## src/rtl/tube_arbiter.sv

```systemverilog
// Tube bus sequencer with round-robin arbitration between the host I/O path (H)
// and the status poller (P). Turns word requests into phased CS*/PHI2 bus cycles.
module tube_arbiter #(
    parameter int SETUP_CYC = 1,
    parameter int PHI2_CYC  = 2
) (
    input  logic       CLK,
    input  logic       RESET_B,
    input  logic       h_req,
    input  logic       h_rnw,
    input  logic [2:0] h_adr,
    input  logic [7:0] h_wdata,
    output logic       h_ack,
    output logic [7:0] h_rdata,
    input  logic       p_req,
    input  logic       p_rnw,
    input  logic [2:0] p_adr,
    input  logic [7:0] p_wdata,
    output logic       p_ack,
    output logic [7:0] p_rdata,
    output logic       TUBE_CS_B,
    output logic       TUBE_PHI2,
    output logic [2:0] TUBE_ADR,
    output logic       TUBE_RNW_B,
    output logic [7:0] tube_dout,
    output logic       tube_doe,
    input  logic [7:0] tube_din,
    output logic       busy
);

    typedef enum logic [1:0] {IDLE, SETUP, HIGH, HOLD} state_t;

    typedef struct packed {
        logic       rnw;
        logic [2:0] adr;
        logic [7:0] wdata;
    } tube_req_t;

    localparam logic [2:0] SETUP_LD = 3'(SETUP_CYC - 1);
    localparam logic [2:0] PHI2_LD  = 3'(PHI2_CYC - 1);

    state_t    state, state_d;
    logic [2:0] cnt, cnt_d;
    tube_req_t lat, lat_d;
    logic      gnt_p, gnt_p_d;   // current / most recent grant went to P
    logic      gap;              // first IDLE cycle after HOLD never grants

    always_comb begin
        state_d = state;
        cnt_d   = cnt;
        lat_d   = lat;
        gnt_p_d = gnt_p;
        case (state)
            IDLE: begin
                if (!gap && (h_req || p_req)) begin
                    gnt_p_d = p_req && (!h_req || !gnt_p);
                    lat_d   = gnt_p_d ? tube_req_t'{p_rnw, p_adr, p_wdata}
                                      : tube_req_t'{h_rnw, h_adr, h_wdata};
                    cnt_d   = SETUP_LD;
                    state_d = SETUP;
                end
            end
            SETUP: begin
                if (cnt == 3'd0) begin
                    cnt_d   = PHI2_LD;
                    state_d = HIGH;
                end else begin
                    cnt_d = cnt - 3'd1;
                end
            end
            HIGH: begin
                if (cnt == 3'd0) state_d = HOLD;
                else             cnt_d   = cnt - 3'd1;
            end
            HOLD:    state_d = IDLE;
            default: state_d = IDLE;
        endcase
    end

    // Pin outputs are decoded from the next state so they change on the same
    // edge as the state register.
    always_ff @(posedge CLK or negedge RESET_B) begin
        if (!RESET_B) begin
            state      <= IDLE;
            cnt        <= 3'd0;
            lat        <= '0;
            gnt_p      <= 1'b1;
            gap        <= 1'b0;
            TUBE_CS_B  <= 1'b1;
            TUBE_PHI2  <= 1'b0;
            TUBE_ADR   <= 3'd0;
            TUBE_RNW_B <= 1'b1;
            tube_dout  <= 8'd0;
            tube_doe   <= 1'b0;
            h_ack      <= 1'b0;
            p_ack      <= 1'b0;
            h_rdata    <= 8'd0;
            p_rdata    <= 8'd0;
            busy       <= 1'b0;
        end else begin
            state      <= state_d;
            cnt        <= cnt_d;
            lat        <= lat_d;
            gnt_p      <= gnt_p_d;
            gap        <= (state == HOLD);
            TUBE_CS_B  <= (state_d == IDLE);
            TUBE_PHI2  <= (state_d == HIGH);
            TUBE_RNW_B <= (state_d == IDLE) || lat_d.rnw;
            tube_doe   <= (state_d == HIGH || state_d == HOLD) && !lat_d.rnw;
            h_ack      <= (state_d == HOLD) && !gnt_p_d;
            p_ack      <= (state_d == HOLD) && gnt_p_d;
            busy       <= (state_d != IDLE);
            if (state_d != IDLE)
                TUBE_ADR <= lat_d.adr;
            if (state_d == HIGH && !lat_d.rnw)
                tube_dout <= lat_d.wdata;
            if (state == HIGH && state_d == HOLD && lat.rnw) begin
                if (gnt_p) p_rdata <= tube_din;
                else       h_rdata <= tube_din;
            end
        end
    end

endmodule

```

## config.mk

```make
export PLATFORM = asap7
export DESIGN_NAME = tube_arbiter
export DESIGN_NICKNAME = d
export VERILOG_FILES = /design/src/rtl/tube_arbiter.sv
export SDC_FILE = /design/constraint.sdc
export NUM_CORES = 1
export LEC_CHECK = 0
export ABC_AREA = 0
export ABC_CLOCK_PERIOD_IN_PS = 760
export BUFFER_PORTS_ARGS = -buffer_cell BUFx2_ASAP7_75t_R
export CAP_MARGIN = 20
export CELL_PAD_IN_SITES_DETAIL_PLACEMENT = 1
export CELL_PAD_IN_SITES_GLOBAL_PLACEMENT = 2
export CORE_ASPECT_RATIO = 1.5
export CORE_MARGIN = 1
export CORE_UTILIZATION = 40
export CORNER = TC
export CTS_BUF_LIST = BUFx2_ASAP7_75t_R BUFx4_ASAP7_75t_R BUFx8_ASAP7_75t_R
export CTS_CLUSTER_DIAMETER = 50
export DETAILED_ROUTE_END_ITERATION = 8
export GPL_TIMING_DRIVEN = 0
export PLACE_DENSITY_LB_ADDON = 0.1
export SLEW_MARGIN = 20
export SYNTH_ARGS = -nofsm -noshare
export SYNTH_HDL_FRONTEND = slang
export SYNTH_SLANG_ARGS = --single-unit
```

## constraint.sdc

```tcl
# times in ps, capacitances in fF
create_clock -name CLK -period 760 [get_ports CLK]
set_input_delay 76 -clock CLK [delete_from_list [all_inputs] [get_ports CLK]]
set_output_delay 76 -clock CLK [all_outputs]
set_load 1 [all_outputs]
```

Word level (Yosys, flattened, before mapping) --
Cells that the tools add are included.
Cells by class: add/subtract/negate cells 1, equality and inequality tests 7, muxes and demuxes 13, bitwise logic cells 1, reduce and logical (&&, ||, !) cells 25
Operator list (count):
- $mux 12 | 3
- $mux 3 | 3
- $pmux 3 s3 | 1
- $eq 2x2->1 const B | 4
- $logic_and 1x1->1 | 8
- $pmux 2 s4 | 1
- $mux 2 | 3
- $logic_not 1->1 | 5
- $logic_not 2->1 | 2
- $logic_or 1x1->1 | 4
- $ne 2x2->1 const B | 2
- $reduce_and 2->1 | 2
- $logic_not 3->1 | 1
- $reduce_and 3->1 | 1
- $reduce_bool 3->1 | 1
- $sub 3x1->3 const B | 1
- $eq 2x1->1 const B | 1
- $mux 1 | 2
- $reduce_bool 2->1 | 1
- $not 1->1 | 1
Storage, ports and cells: bits in registers 53, output and inout bits 34, word-level logic and storage cells 65

Logic depth before layout (Yosys ltp) --
depth in word-level cells 8, mapped depth 7, mapped depth without buffers 5

Worst setup path before layout --
OpenSTA, ideal clock, no wires.
path type register to register, start register state[0], end register p_rdata[0], data arrival time 243.3 ps, setup slack 497.9 ps, cell stages (with the launch flop) 8, path through DFFASRHQNx1 INVx2 OR3x1 OR3x1 BUFx6f BUFx6f NAND2x1 OA21x2
Between the ends: longest elaborated chain between the ends 6, elaborated cells between the ends (all ways) 12, classes of those cells 4 x eq/ne; 4 x mux; 4 x reduce/logical
RTL lines:
- from (decl) | line 42 | state_t state, state_d;
- from (signal assigned) | line 101 | state <= state_d;
- $eq 2x2->1, or another cell as far along | line 53 | case (state)
- $pmux 2 s4 | line 53
- $eq 2x2->1 | line 117 | if (state == HIGH && state_d == HOLD && lat.rnw) begin
- $logic_and 1x1->1 * (2 in a row) | line 117
- $reduce_and 2->1 (no line) *
- to (signal assigned) | line 118 | if (gnt_p) p_rdata <= tube_din;
- to (decl) | line 20 | output logic [7:0] p_rdata,
Every way passes the cells marked *; elsewhere a longest branch is shown, timed or not. A chain may end at the register's enable or synchronous reset.

Final worst setup path --
start register cnt[0], end register tube_dout[6]
Between the ends: longest elaborated chain between the ends 5, elaborated cells between the ends (all ways) 6, classes of those cells 1 x eq/ne; 3 x mux; 2 x reduce/logical
RTL lines:
- from (decl) | line 43 | logic [2:0] cnt, cnt_d;
- from (signal assigned) | line 102 | cnt <= cnt_d;
- $logic_not 3->1 * | line 64, 72
- $mux 2 (on tied branches) | line 72, 64
- $pmux 2 s4 * | line 53
- $eq 2x2->1 * | line 115 | if (state_d == HIGH && !lat_d.rnw)
- $logic_and 1x1->1 * | line 115
- to (signal assigned) | line 116 | tube_dout <= lat_d.wdata;
- to (decl) | line 25 | output logic [7:0] tube_dout,
Marks and branches as above.

==> flow_summary_export.csv <==
group,metric,value,unit
synth,ys_ff_latch,53,
layout,diodes,0,
cts,h-tree-depth,2,
worst_setup_path,cp_data_arrival_time,329,ps
synth,avgSynthCellArea,0.159,µm²
cts,postCtsSetupBuffers,0,
outcome,status,"finished, final reports clean",
hold_path,min_path_type,"in -> async",
worst_setup_path,worstPathRequired,803,ps
sta,final.period_utilization,37.7,%
sta,tns,0,ps
cts,post_cts_resized,0,
floorplan,die_h,13.8,µm
synth,synth_top_cells_by_count,"DFFASRHQNx1, INVx1, OA21x2, NAND2x1, OA211x2",
layout,n_fill_cell,663,
floorplan,start_util,40.9,%
floorplan,die_w,9.87,µm
synth,synthArstFlopShare,100,%
sta,hold_viol,0,
job,maxCapViolations,0,
cts,insertion_delay,59,ps
route,dr.pass1.iters,3,
cts,cts_sinks,53,
synth,synthTopCellsByArea,"DFFASRHQNx1, OA21x2, NAND2x1",
placement,dp_hpwl,554,µm
floorplan,io_pins,70,
sta,slew_headroom,72.3,%
synth,syn_inst,234,
placement,place.detailed.instances,441,
synth,synth-main-ff-cell,"DFFASRHQNx1",
worst_setup_path,worst-setup-path-type,"reg -> reg",
layout,syn_to_final_growth,30.0,%
grt,first_global_vias,2509,
cts,cts.clk_slew.worst_paths,27,ps
worst_setup_path,cp-end-kind,"flip-flop",
grt,grtUsageTotal,6.78,%
route,drcViolationCount,0,
cts,cts_root_buffer,"BUFx4",
cts,tritoncts,"done",
synth,syn_area,37.2,µm²
grt,grt_first_pass_wirelength,1180,µm
floorplan,std_cell_rows,43,
synth,yosysMostFrequentCell,"DFFASRHQNx1",
power,power_density,8360,mW/mm²
power,leakage,31.2,nW
cts,cts_made_buffers,5,
cts,ctsHoldBuffers,0,
route,vias,2442,
sta,finalSetupViolCount,0,
layout,final_nets,400,
sta,fmax,3.49,GHz
sta,period_minus_slack,287,ps
power,ir_drop,2.68,mV
cts,cts_max_path_buffers,2,
grt,grt_max_degree,54,
worst_setup_path,cp-start-kind,"flip-flop",
sta,rsz0062_at_grt,"false",
route,wl_per_cell,1.61,µm
synth,synth_top_area_cell,"DFFASRHQNx1",
route,ant_nets,0,
placement,numPortBuffers,69,
synth,synth_warnings,1,
route,wl,723,µm
route,drt_iter0_markers,22,
sta,slew_viol_final,0,
floorplan,die_area,136,µm²
floorplan,core_area,90.9,µm²
layout,instances_no_fill,450,
placement,gp_congestion,0.514,
synth,yosysSeqAreaShare,54.0,%
synth,yosysUniqueCellTypes,27,
grt,grt_overflow,0,
sta,fin_skew,3.71,ps
sta,worst_pin_slew,88.6,ps
worst_setup_path,cp_max_fo,10,
synth,synth_top_area_share,54.0,%
layout,drive_above_1_share,39.0,%
route,via_per_inst,5.43,
## cells in the final DEF, fill, tap and decap left out, types with 6 or more instances in the layout
master,instances
NAND2x1,26
TIEHIx1,53
INVx1,42
AOI211x1,12
AO21x1,6
OA21x2,27
AOI21x1,11
DFFASRHQNx1,53
OA211x2,13
BUFx6f,7
BUFx2,73
## cell families after synthesis
group                  after synthesis  synth area share [%]
AO/OA/AOI/OAI                       72                  23.0
buffers and inverters               56                  9.68
XOR/XNOR                             1                 0.431
AND/OR/NAND/NOR                     51                  12.7
other                                1                 0.118
flip-flops                          53                  54.0
## power by group
part / total [W] / leakage, nW / internal, W / switching, W
Combinational: 0.000196 / 20.7 / 0.000105 / 0.0000906
Clock: 0.0000419 / 0.904 / 0.0000177 / 0.0000242
Sequential: 0.000167 / 9.52 / 0.000139 / 0.0000275
Total: 0.000404 / 31.2 / 0.000262 / 0.000142
## state kept, by name, summed over array words and instances (netlist names)
register / count
lat: 12
h_rdata: 8
p_rdata: 8
tube_dout: 8
TUBE_ADR: 3
cnt: 3
state: 2
TUBE_CS_B: 1
TUBE_PHI2: 1
TUBE_RNW_B: 1
busy: 1
gap: 1
gnt_p: 1
h_ack: 1
p_ack: 1
tube_doe: 1
## layer usage
metal | vias to the layer above | track usage [%] | wire length [µm]
M1 | 961 | - | -
M6 | 0 | 0 | 0
M2 | 1340 | 12.9 | 261
M5 | 0 | 2.76 | 32
M4 | 34 | 2.82 | 60
M3 | 107 | 14.6 | 368
M7 | - | 0 | 0
## worst paths after layout
kind | startpoint | to | slack (ps) | depth (start not counted)
min | RESET_B | cnt[0] | 16 | 1
max in group asynchronous | RESET_B | tube_dout[2] | 654 | 3
max reg2reg | cnt[0] | tube_dout[6] | 473 | 6
max | cnt[0] | tube_dout[6] | 473 | 6
min reg2reg | lat[7] | lat[7] | 55 | 1
min in group CLK | tube_din[5] | p_rdata[5] | 38 | 2
## critical path, stage by stage, from the launching register on
cell and delay, ps:
DFFASRHQNx1 81, AND3x2 44, AND3x2 35, OAI21x1 34
BUFx6f 37, NAND2x1 13, OA21x2 23
## metrics by stage
stage               hold WS [ps]  setup slack (ps)  utilization, %  area (µm²)  total power, W
floorplan                   49.3               498               -        39.5        0.000317
global placement            54.9               475            51.7        47.0        0.000364
detailed placement          55.9               474            51.7        47.0        0.000367
CTS                         36.5               470            52.5        47.8        0.000408
global route                14.8               462            53.2        48.3        0.000423
finish                      15.8               473            53.2        48.3        0.000404
## layout make-up
type / count / area [µm²] / area share [%]
Sequential cell: 53 / 20.1 / 41.6
Multi-Input combinational cell: 124 / 13.5 / 27.8
Timing Repair Buffer: 71 / 5.61 / 11.6
Tap cell: 86 / 2.51 / 5.19
Tie cell: 53 / 2.32 / 4.79
Inverter: 43 / 1.90 / 3.92
Buffer: 13 / 1.71 / 3.53
Clock buffer: 7 / 0.758 / 1.57
Note: power is estimated with default switching activity, not from simulation.
